[src/rtl/dcache_warmup_pkg.sv]
// Shared geometry, record/state types and lane helpers for the DCache warmup loader.
// Geometry: 64 sets x 4 ways, 8 rows of 8 bytes per line, 22-bit tag entries.
package dcache_warmup_pkg;

  localparam int unsigned SETS      = 64;
  localparam int unsigned WAYS      = 4;
  localparam int unsigned ROWS      = 8;
  localparam int unsigned ROW_BYTES = 8;
  localparam int unsigned TAG_BITS  = 22;

  localparam int unsigned SB      = $clog2(SETS);
  localparam int unsigned WB      = $clog2(WAYS);
  localparam int unsigned RB      = $clog2(ROWS);
  localparam int unsigned AB      = SB + RB;
  localparam int unsigned PAY_W   = 64;
  localparam int unsigned ROW_W   = ROW_BYTES * 8;
  localparam int unsigned TAG_W   = WAYS * TAG_BITS;
  localparam int unsigned DATA_W  = WAYS * ROW_W;
  localparam int unsigned DMASK_W = WAYS * ROW_BYTES;
  localparam int unsigned CNT_W   = 16;

  typedef enum logic {
    KIND_TAG  = 1'b0,
    KIND_DATA = 1'b1
  } kind_e;

  typedef enum logic [2:0] {
    S_IDLE  = 3'd0,
    S_LOAD  = 3'd1,
    S_WRITE = 3'd2,
    S_READ  = 3'd3,
    S_CHECK = 3'd4,
    S_DONE  = 3'd5
  } state_e;

  // One captured checkpoint record
  typedef struct packed {
    kind_e            kind;
    logic [WB-1:0]    way;
    logic [SB-1:0]    set_idx;
    logic [RB-1:0]    row_idx;
    logic [PAY_W-1:0] data;
    logic             last;
  } rec_t;

  // Copy one tag entry into every way lane; the mask picks the real target
  function automatic logic [TAG_W-1:0] tag_replicate(input logic [TAG_BITS-1:0] tag);
    logic [TAG_W-1:0] r;
    r = '0;
    for (int unsigned i = 0; i < WAYS; i++) r[i*TAG_BITS +: TAG_BITS] = tag;
    return r;
  endfunction

  // Copy one data row into every way lane
  function automatic logic [DATA_W-1:0] row_replicate(input logic [ROW_W-1:0] row);
    logic [DATA_W-1:0] r;
    r = '0;
    for (int unsigned i = 0; i < WAYS; i++) r[i*ROW_W +: ROW_W] = row;
    return r;
  endfunction

  function automatic logic [TAG_BITS-1:0] tag_select(input logic [TAG_W-1:0] rdata,
                                                     input logic [WB-1:0]    way);
    return rdata[way*TAG_BITS +: TAG_BITS];
  endfunction

  function automatic logic [ROW_W-1:0] row_select(input logic [DATA_W-1:0] rdata,
                                                  input logic [WB-1:0]     way);
    return rdata[way*ROW_W +: ROW_W];
  endfunction

  // One-hot way mask for the tag array
  function automatic logic [WAYS-1:0] tag_mask(input logic [WB-1:0] way);
    logic [WAYS-1:0] r;
    r      = '0;
    r[way] = 1'b1;
    return r;
  endfunction

  // Byte mask covering the whole row of one way
  function automatic logic [DMASK_W-1:0] data_mask(input logic [WB-1:0] way);
    logic [DMASK_W-1:0] r;
    r = '0;
    r[way*ROW_BYTES +: ROW_BYTES] = '1;
    return r;
  endfunction

endpackage

[src/rtl/dcache_warmup_loader.sv]
// DCache warmup loader: takes checkpoint records (tag entries / data rows) and writes
// them through the tag and data array RW0 ports, optionally reading each one back.
// Ports:
//   clk, rst_n                       clock, async active-low reset
//   start, verify_en                 session start pulse, read-back enable (sampled at start)
//   in_valid/in_ready, in_kind,      record handshake and fields
//   in_way, in_set, in_row,
//   in_data, in_last
//   tag_*                            tag array RW0 controls / data
//   data_*                           data array RW0 controls / data
//   busy, done                       session status
//   rec_count, err_count             accepted records, saturating mismatch count
//   err_valid/kind/way/addr          first mismatch capture
module dcache_warmup_loader
  import dcache_warmup_pkg::*;
(
  input  logic               clk,
  input  logic               rst_n,
  input  logic               start,
  input  logic               verify_en,
  input  logic               in_valid,
  output logic               in_ready,
  input  logic               in_kind,
  input  logic [WB-1:0]      in_way,
  input  logic [SB-1:0]      in_set,
  input  logic [RB-1:0]      in_row,
  input  logic [PAY_W-1:0]   in_data,
  input  logic               in_last,
  output logic [SB-1:0]      tag_addr,
  output logic               tag_en,
  output logic               tag_wmode,
  output logic [TAG_W-1:0]   tag_wdata,
  output logic [WAYS-1:0]    tag_wmask,
  input  logic [TAG_W-1:0]   tag_rdata,
  output logic [AB-1:0]      data_addr,
  output logic               data_en,
  output logic               data_wmode,
  output logic [DATA_W-1:0]  data_wdata,
  output logic [DMASK_W-1:0] data_wmask,
  input  logic [DATA_W-1:0]  data_rdata,
  output logic               busy,
  output logic               done,
  output logic [CNT_W-1:0]   rec_count,
  output logic [CNT_W-1:0]   err_count,
  output logic               err_valid,
  output logic               err_kind,
  output logic [WB-1:0]      err_way,
  output logic [AB-1:0]      err_addr
);

  state_e        state, state_n;
  rec_t          cap;
  logic          verify_q;
  logic          start_ok;
  logic          accept;
  logic          check_en;
  logic          mismatch;
  logic [AB-1:0] cap_addr;

  assign cap_addr = {cap.set_idx, cap.row_idx};

  // State register
  always_ff @(posedge clk or negedge rst_n) begin
    if (!rst_n) state <= S_IDLE;
    else        state <= state_n;
  end

  // Next-state and datapath strobes
  always_comb begin
    state_n  = state;
    start_ok = 1'b0;
    accept   = 1'b0;
    check_en = 1'b0;
    case (state)
      S_IDLE, S_DONE: begin
        if (start) begin
          start_ok = 1'b1;
          state_n  = S_LOAD;
        end
      end
      S_LOAD: begin
        if (in_valid) begin
          accept  = 1'b1;
          state_n = S_WRITE;
        end
      end
      S_WRITE: begin
        if (verify_q)      state_n = S_READ;
        else if (cap.last) state_n = S_DONE;
        else               state_n = S_LOAD;
      end
      S_READ:  state_n = S_CHECK;
      S_CHECK: begin
        check_en = 1'b1;
        state_n  = cap.last ? S_DONE : S_LOAD;
      end
      default: state_n = S_IDLE;
    endcase
  end

  // Read-back comparison against the lane of the captured way
  always_comb begin
    mismatch = 1'b0;
    if (cap.kind == KIND_TAG)
      mismatch = (tag_select(tag_rdata, cap.way) != cap.data[TAG_BITS-1:0]);
    else
      mismatch = (row_select(data_rdata, cap.way) != cap.data);
  end

  // Record capture, counters and first-error capture
  always_ff @(posedge clk or negedge rst_n) begin
    if (!rst_n) begin
      cap       <= '0;
      verify_q  <= 1'b0;
      rec_count <= '0;
      err_count <= '0;
      err_valid <= 1'b0;
      err_kind  <= 1'b0;
      err_way   <= '0;
      err_addr  <= '0;
    end else begin
      if (start_ok) begin
        verify_q  <= verify_en;
        rec_count <= '0;
        err_count <= '0;
        err_valid <= 1'b0;
        err_kind  <= 1'b0;
        err_way   <= '0;
        err_addr  <= '0;
      end
      if (accept) begin
        cap.kind    <= kind_e'(in_kind);
        cap.way     <= in_way;
        cap.set_idx <= in_set;
        cap.row_idx <= in_row;
        cap.data    <= in_data;
        cap.last    <= in_last;
        rec_count   <= rec_count + CNT_W'(1);
      end
      if (check_en && mismatch) begin
        if (err_count != '1) err_count <= err_count + CNT_W'(1);
        if (!err_valid) begin
          err_valid <= 1'b1;
          err_kind  <= cap.kind;
          err_way   <= cap.way;
          err_addr  <= (cap.kind == KIND_TAG) ? AB'(cap.set_idx) : cap_addr;
        end
      end
    end
  end

  // Status flags registered from the next state so they line up with the state register
  always_ff @(posedge clk or negedge rst_n) begin
    if (!rst_n) begin
      in_ready <= 1'b0;
      busy     <= 1'b0;
      done     <= 1'b0;
    end else begin
      in_ready <= (state_n == S_LOAD);
      busy     <= (state_n == S_LOAD) || (state_n == S_WRITE) ||
                  (state_n == S_READ) || (state_n == S_CHECK);
      done     <= (state_n == S_DONE);
    end
  end

  // SRAM port drive; strobes only in WRITE/READ, address/data follow the capture registers
  always_comb begin
    tag_en     = 1'b0;
    tag_wmode  = 1'b0;
    tag_wmask  = '0;
    data_en    = 1'b0;
    data_wmode = 1'b0;
    data_wmask = '0;
    tag_addr   = cap.set_idx;
    tag_wdata  = tag_replicate(cap.data[TAG_BITS-1:0]);
    data_addr  = cap_addr;
    data_wdata = row_replicate(cap.data);
    if (cap.kind == KIND_TAG) begin
      if (state == S_WRITE) begin
        tag_en    = 1'b1;
        tag_wmode = 1'b1;
        tag_wmask = tag_mask(cap.way);
      end else if (state == S_READ) begin
        tag_en    = 1'b1;
      end
    end else begin
      if (state == S_WRITE) begin
        data_en    = 1'b1;
        data_wmode = 1'b1;
        data_wmask = data_mask(cap.way);
      end else if (state == S_READ) begin
        data_en    = 1'b1;
      end
    end
  end

endmodule

[config.mk]
export PLATFORM = asap7
export DESIGN_NAME = dcache_warmup_loader
export DESIGN_NICKNAME = d
export VERILOG_FILES = /design/src/rtl/dcache_warmup_pkg.sv /design/src/rtl/dcache_warmup_loader.sv
export SDC_FILE = /design/constraint.sdc
export NUM_CORES = 1
export LEC_CHECK = 0
export BUFFER_PORTS_ARGS = -buffer_cell BUFx2_ASAP7_75t_R
export CORE_AREA = 1 1 29.1 29.3
export CORNER = BC
export CTS_CLUSTER_DIAMETER = 30
export DETAILED_ROUTE_END_ITERATION = 8
export DIE_AREA = 0 0 30.1 30.3
export SYNTH_ARGS = -nofsm -noshare
export SYNTH_HDL_FRONTEND = slang
export SYNTH_SLANG_ARGS = --single-unit
[constraint.sdc]
# times in ps, capacitances in fF
create_clock -name clk -period 840 [get_ports clk]
set_clock_uncertainty 20 [all_clocks]
set_input_delay 42 -clock clk [delete_from_list [all_inputs] [get_ports clk]]
set_output_delay 42 -clock clk [all_outputs]
set_load 5 [all_outputs]
==> impl_metrics.json, run 1 <==
{
  "min_period_ps": 646.9,
  "max_cap_viol_count": 0,
  "swShare_pct": 51.69,
  "cts.repair.resized": 0,
  "grt_start_max_net_pins": 132,
  "worst_pin_slew_ps": 298.6,
  "drive_gt1_share_pct": 57.09,
  "die_h_um": 30.30,
  "netlist_area_sq_um": 211.4,
  "grt_overflow": 0,
  "ys_types": 37,
  "clk_latency_ps": 71,
  "clock_sink_count": 129,
  "start_util_pct": 26.87,
  "layout.cells.most_common_list": "1,082 x BUFx2, 226 x INVx1, 204 x AND2x2",
  "final_common_cell": "BUFx2",
  "post-synth-top-area-fraction_pct": 23.13,
  "setup_violations": 0,
  "synth-seq-cells": 129,
  "area.growth.synth_to_final_pct": 30.75,
  "yosysWarnings": 1,
  "cp.required_ps": 874,
  "crit_start": "cap[75]",
  "numCtsBuffers": 17,
  "max_freq_mhz": 1546,
  "p_per_area_nw_per_um2": 11900,
  "dr.first_iter.drc_count": 475,
  "via_per_inst": 6.791,
  "critPathMaxStageDelay_ps": 77,
  "dieArea_sq_um": 912.0,
  "final_cells": 3006,
  "wl_m2_um": 3179,
  "wl_per_cell_um": 2.824,
  "postSynthAreaPerCell_sq_um": 0.1066,
  "synth_seq_area_share_pct": 23.13,
  "grt_pass1_vias": 18670,
  "dpl_cell_area_sq_um": 252.8,
  "diodes": 0,
  "dieWidth_um": 30.10,
  "route.detailed.drc": 0,
  "path_clk_slew_ps": 11,
  "ir_drop_v": 0.002624,
  "fill_cells": 4088,
  "routabilityCongestion": 0.5885,
  "final.setup.tns_ps": 0,
  "drtAntennaViolNets": 0,
  "worstPathArrival_ps": 681,
  "fp-row-count": 104,
  "final_hold_viol_count": 0,
  "cts_setup_buffers": 0,
  "hp-class": "input port to flip-flop",
  "cts_tree": "built",
  "ctsRootBufferMaster": "BUFx8",
  "seq_power_share_pct": 12.9,
  "fin_hold_ws_ps": 3.962,
  "fin_util_pct": 35.13,
  "dr.max_layer_used": "M5",
  "cp_max_fo": 86,
  "dp_hpwl_um": 6796,
  "p_clk_share_pct": 10.7,
  "outcome": "complete, no violations",
  "synthCells": 1984,
  "cp-end-kind": "flip-flop",
  "hold_start": "in_data[59]",
  "final_cell_area_sq_um": 276.4,
  "io_buffers": 872,
  "synth_top_area_cell": "DFFASRHQNx1",
  "min_period_over_period_pct": 77.02,
  "p_switching_w": 0.001700,
  "m3_length_um": 3656,
  "worstSetupPathType": "flip-flop to flip-flop",
  "synthArstFlopShare_pct": 100.0,
  "drv_slew": 0,
  "place_inst": 2763,
  "grt_usage_pct": 10.73,
  "rsz0062_at_grt": "no",
  "slew_headroom_pct": 6.701,
  "crit_chain": "BUFx3 > BUFx6f > AND2x2 > AND2x2 > OR4x1 > OR5x1 > OR5x1 > OR4x1 > OA211x2 > AO221x1",
  "core_area_sq_um": 787.0,
  "p_leak_nw": 162.9,
  "regArea_sq_um": 48.90,
  "wl_m4_um": 1030,
  "worst_setup_path_start_kind": "flip-flop",
  "drt_first_pass_iters": 4,
  "h-tree-depth": 4,
  "ctsHoldBuffers": 179,
  "grt_pass1_wl_um": 11740,
  "slowest_stage": "OR4x1",
  "dr_total_vias": 20410,
  "layout.nets": 3158,
  "num_io_pins": 873,
  "p_int_w": 0.001589,
  "p_comb_share_pct": 76.4,
  "synth-main-ff-cell": "DFFASRHQNx1",
  "synth.top_cells.by_area": "DFFASRHQNx1 23%, BUFx2 16%, AND2x2 8.4%",
  "cts_max_path_buffers": 2,
  "r2r-start": "cap[75]",
  "drt-total-wl_um": 8489,
  "multi_input_area_sq_um": 115.7
}
[power by group through the flow]
stage / clock network, W / logic (W) / registers, W
floorplan: 0 / 0.00222 / 0.000382
global placement: 0 / 0.00248 / 0.000430
detailed placement: 0 / 0.00248 / 0.000431
CTS: 0.000356 / 0.00251 / 0.000427
global route: 0.000366 / 0.00260 / 0.000433
finish: 0.000351 / 0.00251 / 0.000426
[state kept, by name, indices dropped and copies added (netlist names)]
name,count
rec_count,16
busy,1
err_valid,1
cap,4
err_count,16
verify_q,1
tag_addr,6
err_way,2
err_addr,9
err_kind,1
state,3
data_addr,3
in_ready,1
done,1
data_wdata,64
[routing by layer]
| metal | global-route usage, % | vias to the layer above |
|---|---|---|
| M4 | 4.820 | 511 |
| M1 | - | 7537 |
| M3 | 19.47 | 1619 |
| M7 | 0 | - |
| M2 | 23.67 | 10750 |
| M5 | 5.061 | 0 |
| M6 | 0 | 0 |
[cell usage after synthesis (all sizes together) (30+ instances only)]
cell and number:
OR3 68, AND4 31, NOR3 30, DFFASRHQN 129, OAI21 36, XNOR2 63, INV 228, AO21 195
NAND2 118, NOR2 58, BUF 493, AND3 48, AND2 205, OA211 107
[final cells by class]
class                           count  area share (%)
Clock inverter                     10          0.6118
Clock buffer                       22           2.205
Tap cell                          261           2.753
Timing Repair Buffer             1094           29.21
Sequential cell                   129           17.69
Multi-Input combinational cell   1133           41.86
Tie cell                          129           2.041
Inverter                          228           3.629
[logic make-up after synthesis]
logic type	Yosys count	share of synthesized area, %
and+or+nand+nor	644	28.78
other	1	0.02069
AOI/OAI and AO/OA	426	21.16
xor gates and xnor gates	63	4.779
buffers and inverters	721	22.13
DFF	129	23.13
[critical path: cells and delay by family (launching register included)]
family | cells | cell delay (ps)
AND/OR/NAND/NOR | 6 | 245
AO/OA/AOI/OAI | 2 | 88
buffers and inverters | 2 | 83
flip-flops | 1 | 48
[worst paths after layout]
kind / end / slack (ps) / cells past startpoint
max reg2reg: err_count[4] / 193 / 10
min: data_wdata[59] / 4 / 5
max: err_count[4] / 193 / 10
min in group asynchronous: err_count[10] / 8 / 4
max in group asynchronous: data_wdata[59] / 690 / 5
min reg2reg: rec_count[15] / 27 / 1
[through the flow]
stage,total power [W],setup WS [ps]
final,0.003289,193.1
after global routing,0.003401,201.0
after CTS,0.003293,236.9
after global placement,0.002906,239.2
after detailed placement,0.002910,236.1
after floorplan,0.002599,484.0
Power figures use the tool's default switching activity.
==> run 2, diff against run 1 <==
--- a/config.mk
+++ b/config.mk
@@ -6,11 +6,11 @@
 export NUM_CORES = 1
 export LEC_CHECK = 0
 export BUFFER_PORTS_ARGS = -buffer_cell BUFx2_ASAP7_75t_R
-export CORE_AREA = 1 1 29.1 29.3
+export CORE_AREA = 1 1 28.9 29.1
 export CORNER = BC
 export CTS_CLUSTER_DIAMETER = 30
 export DETAILED_ROUTE_END_ITERATION = 8
-export DIE_AREA = 0 0 30.1 30.3
+export DIE_AREA = 0 0 29.9 30.1
 export SYNTH_ARGS = -nofsm -noshare
 export SYNTH_HDL_FRONTEND = slang
 export SYNTH_SLANG_ARGS = --single-unit
==> constraint.sdc (replaced) <==
# times in ps, capacitances in fF
create_clock -name clk -period 565 [get_ports clk]
set_clock_uncertainty 20 [all_clocks]
set_input_delay 28.25 -clock clk [delete_from_list [all_inputs] [get_ports clk]]
set_output_delay 28.25 -clock clk [all_outputs]
set_load 5 [all_outputs]
==> run 2 against run 1 <==
Against the previous run: cell area is 3.4% higher; sequential power up 45%; highest routed layer unchanged; maximum frequency rose by 26%; register-to-register slack lost 140 ps; combinational power increased by 51%; non-clock buffer count up 133; first-iteration DRC count fell by 19%; utilization grew 1.8 points; cell count rose by 4.3%; critical path depth stayed put; setup slack got worse by 140 ps; routed wire length up 1.6%.
==> impl_metrics.json, run 2 (synthesis results as in run 1) <==
{
  "outcome": "complete, no violations",
  "dieArea_sq_um": 900.0,
  "cts_tree": "built",
  "via_per_inst": 6.811,
  "h-tree-depth": 4,
  "cp-end-kind": "flip-flop",
  "drtAntennaViolNets": 0,
  "route.detailed.drc": 0,
  "num_io_pins": 873,
  "worst_setup_path_start_kind": "flip-flop",
  "grt_overflow": 0,
  "fin_util_pct": 36.88,
  "drive_gt1_share_pct": 59.05,
  "die_h_um": 30.10,
  "p_per_area_nw_per_um2": 17260,
  "fill_cells": 4080,
  "numCtsBuffers": 17,
  "p_leak_nw": 169.7,
  "wl_per_cell_um": 2.750,
  "clk_latency_ps": 81,
  "worst_slack_ps": 52.78,
  "cp.required_ps": 600,
  "cts_max_path_buffers": 2,
  "dpl_cell_area_sq_um": 253.8,
  "dp_hpwl_um": 6753,
  "dp_slack_ps": 99.91,
  "drt_first_pass_iters": 6,
  "final.setup.tns_ps": 0,
  "routabilityCongestion": 0.5861,
  "area.growth.synth_to_final_pct": 35.18,
  "worstPathArrival_ps": 547,
  "drt-total-wl_um": 8622,
  "setup_violations": 0,
  "dieWidth_um": 29.90,
  "worst_pin_slew_ps": 214.9,
  "rsz0062_at_grt": "no",
  "min_period_ps": 512.2,
  "worstSetupPathType": "flip-flop to flip-flop",
  "dr.first_iter.drc_count": 386,
  "ctsRootBufferMaster": "BUFx8",
  "final_cell_area_sq_um": 285.8,
  "max_cap_viol_count": 0,
  "final_common_cell": "BUFx2",
  "grt_usage_pct": 10.83,
  "grt_pass1_vias": 18970,
  "final_hold_viol_count": 0,
  "fp-row-count": 103,
  "slew_headroom_pct": 32.84,
  "drv_slew": 0,
  "start_util_pct": 27.28,
  "path_clk_slew_ps": 11,
  "ir_drop_v": 0.004837,
  "min_period_over_period_pct": 90.66,
  "max_freq_mhz": 1952,
  "cts_setup_buffers": 0,
  "hp-class": "input port to flip-flop",
  "core_area_sq_um": 774.9,
  "grt_start_max_net_pins": 84,
  "dr_total_vias": 21350,
  "io_buffers": 872,
  "diodes": 0,
  "fin_hold_ws_ps": 2.399,
  "grt_pass1_wl_um": 11700,
  "largest_reg_flops": 64,
  "cp_max_fo": 47,
  "layout.cells.most_common_list": "1,206 x BUFx2, 226 x INVx1, 204 x AND2x2",
  "layout.nets": 3291,
  "clock_sink_count": 129
}
run 2: report_power, final:
part           switching (W)  leakage [nW]  total [W]  internal [W]
clock               0.000199          6.63   0.000511      0.000312
combinational        0.00221           149    0.00380       0.00159
sequential          0.000137          14.1   0.000618      0.000480
total                0.00255           170    0.00493       0.00239
run 2: path summary, 6_finish.rpt:
path                                from              to  slack, ps  depth (start not counted)
setup reg to reg                 cap[75]    err_count[4]         53                         10
hold / removal               in_data[47]  data_wdata[47]          2                          5
max in group asynchronous          rst_n  data_wdata[62]        427                          7
hold reg to reg            rec_count[15]   rec_count[15]         27                          1
setup / recovery                 cap[75]    err_count[4]         53                         10
min in group asynchronous          rst_n            busy          3                          7
run 2: final cells by class:
| class | instances | area (sq um) | share of cell area (%) |
|---|---|---|---|
| Sequential cell | 129 | 48.90 | 17.11 |
| Tap cell | 258 | 7.523 | 2.632 |
| Multi-Input combinational cell | 1133 | 115.7 | 40.49 |
| Clock inverter | 11 | 1.808 | 0.6326 |
| Timing Repair Buffer | 1227 | 90.48 | 31.66 |
| Inverter | 228 | 10.03 | 3.510 |
| Clock buffer | 20 | 5.686 | 1.990 |
| Tie cell | 129 | 5.642 | 1.974 |
run 2: routing by layer:
metal  track usage, %  wire (um)  vias to the layer above
M7                  0          0                        -
M4              4.462       1060                      520
M1                  -          -                     7802
M3              19.83       3721                     1805
M2              24.44       3239                    11230
M6                  0          0                        0
M5              4.704        600                        0
run 2: what timing repair did:
action                    in CTS  in global routing
hold endpoints to repair     145                 47
gates resized for setup        0                  0
hold buffers                 266                 67
run 2: per-stage QoR:
step                std cells  power, W
global route             3135  0.005107
finish                   3135  0.004933
floorplan                2112  0.003864
global placement         2770  0.004306
CTS                      3067  0.004928
detailed placement       2770  0.004309
run 2: critical path, cell delays in order, from the launching register on:
cell and delay, ps:
DFFASRHQNx1 50, BUFx6f 26, BUFx3 44, OA211x2 50
NOR2x1 18, XNOR2x2 28, OR4x1 23, OR5x1 32
OR4x1 62, OA211x2 56, AO221x1 22
==> run 3, diff against run 2 <==
--- a/config.mk
+++ b/config.mk
@@ -11,6 +11,7 @@
 export CTS_CLUSTER_DIAMETER = 30
 export DETAILED_ROUTE_END_ITERATION = 8
 export DIE_AREA = 0 0 29.9 30.1
+export REMOVE_ABC_BUFFERS = 1
 export SYNTH_ARGS = -nofsm -noshare
 export SYNTH_HDL_FRONTEND = slang
 export SYNTH_SLANG_ARGS = --single-unit
==> run 3 against run 2 <==
Against the previous run: cell count fell by 0.19%; cell area rose by 0.39%; combinational power rose by 1%; routed wire length fell by 5.3%; maximum frequency rose by 4.3%; die area did not move; critical path depth rose by 1; setup slack improved by 21 ps; first-iteration DRC count rose by 4.1%; utilization rose by 0.14 points; flip-flop and latch count did not move; largest cell class unchanged; critical path type unchanged.
==> impl_metrics.json, run 3 (synthesis results as in run 1) <==
{
  "wl_per_cell_um": 2.608,
  "drive_gt1_share_pct": 58.97,
  "cp.required_ps": 600,
  "grt_overflow": 0,
  "clk_latency_ps": 74,
  "max_cap_viol_count": 0,
  "dr.first_iter.drc_count": 402,
  "cp_max_fo": 40,
  "ctsHoldBuffers": 299,
  "p_leak_nw": 170.3,
  "num_io_pins": 873,
  "numCtsBuffers": 17,
  "slowest_stage": "OR4x1",
  "worstSetupPathType": "flip-flop to flip-flop",
  "cp-end-kind": "flip-flop",
  "p_per_area_nw_per_um2": 17320,
  "grt_usage_pct": 10.50,
  "h-tree-depth": 4,
  "drtAntennaViolNets": 0,
  "max_freq_mhz": 2036,
  "die_h_um": 30.10,
  "cts_setup_buffers": 0,
  "core_area_sq_um": 774.9,
  "worstPathArrival_ps": 526,
  "grt_start_max_net_pins": 55,
  "final_common_cell": "BUFx2",
  "place_inst": 2780,
  "dieWidth_um": 29.90,
  "setup_violations": 0,
  "final_cells": 3129,
  "min_period_ps": 491.2,
  "path_clk_slew_ps": 14,
  "slew_headroom_pct": 39.78,
  "largest_reg_flops": 64,
  "io_buffers": 872,
  "diodes": 0,
  "start_util_pct": 27.28,
  "drt_first_pass_iters": 4,
  "final_hold_viol_count": 0,
  "min_period_over_period_pct": 86.94,
  "dpl_cell_area_sq_um": 254.8,
  "cts.repair.resized": 0,
  "dr_total_vias": 21000,
  "clock_sink_count": 129,
  "ir_drop_v": 0.006194,
  "final_cell_area_sq_um": 286.9,
  "final.setup.tns_ps": 0,
  "dieArea_sq_um": 900.0,
  "grt_pass1_wl_um": 11440,
  "ctsRootBufferMaster": "BUFx8",
  "hp-class": "input port to flip-flop",
  "area.growth.synth_to_final_pct": 35.70,
  "worst_pin_slew_ps": 192.7,
  "grt_pass1_vias": 19630,
  "dp_hpwl_um": 6486,
  "cp_common_cell": "OR4x1",
  "cts_max_path_buffers": 2,
  "cts_tree": "built",
  "drt-total-wl_um": 8161,
  "rsz0062_at_grt": "no",
  "layout.nets": 3284,
  "outcome": "complete, no violations",
  "routabilityCongestion": 0.5794,
  "layout.cells.most_common_list": "1,187 x BUFx2, 226 x INVx1, 204 x AND2x2",
  "drv_slew": 0,
  "critPathMaxStageDelay_ps": 69,
  "fp-row-count": 103,
  "route.detailed.drc": 0,
  "via_per_inst": 6.711,
  "worst_setup_path_start_kind": "flip-flop",
  "crit_chain": "BUFx6f > BUFx6f > NAND2x1 > OA211x2 > NOR3x1 > OR4x1 > OR5x1 > OR4x1 > OR4x1 > OA211x2 > OR3x1"
}
run 3: cell count changes in the layout (fill, tap and decap cells not counted), sizes merged:
cell and delta:
INV -2, BUF -9, CKINVDC +5
run 3: final cells by class:
class | instances | area (sq um)
fill | 4037 | 488.0
multi-input combinational | 1133 | 115.7
timing repair buffer | 1220 | 90.29
sequential | 129 | 48.90
inverter | 228 | 10.03
tap | 258 | 7.523
tie | 129 | 5.642
clock buffer | 18 | 5.540
clock inverter | 14 | 3.251
run 3: final timing paths:
path | from | endpoint | slack (ps) | depth (start not counted)
min in group asynchronous | rst_n | err_count[7] | 8 | 6
setup reg to reg | cap[74] | err_count[11] | 74 | 11
setup / recovery | cap[74] | err_count[11] | 74 | 11
max in group asynchronous | rst_n | data_wdata[24] | 453 | 6
hold / removal | in_data[49] | data_wdata[49] | 5 | 7
hold reg to reg | rec_count[15] | rec_count[15] | 26 | 1
run 3: critical path, delay by kind of cell (launching register included):
family | cells | cell delay, ps
DFF | 1 | 51
buffers and inverters | 2 | 67
and+or+nand+nor | 7 | 212
AOI/OAI and AO/OA | 2 | 85
run 3: layer usage:
layer	routed length, um	GRT usage [%]	part of all wire (%)	up-vias
M1	-	-	-	7789
M2	2880	22.08	35	11050
M3	3657	20.03	45	1677
M4	1045	5.000	13	477
M5	569	4.606	7.0	6
M6	4	0	0.049	2
M7	3	0	0.037	-
run 3: per-stage QoR:
step,hold slack (ps),total power (W),utilization [%],setup WS [ps]
2_1_floorplan,-8.654,0.003512,-,-730.9
3_3_place_gp,23.42,0.004284,32.88,96.40
3_5_place_dp,23.29,0.004287,32.88,95.70
4_1_cts,0.07285,0.004979,36.82,89.83
5_1_grt,0.3143,0.005135,37.02,71.00
6_report,4.904,0.004970,37.02,73.81
run 3: power breakdown:
part	internal, W	switching (W)
registers	0.000480	0.000127
logic	0.00163	0.00220
clock network	0.000308	0.000217
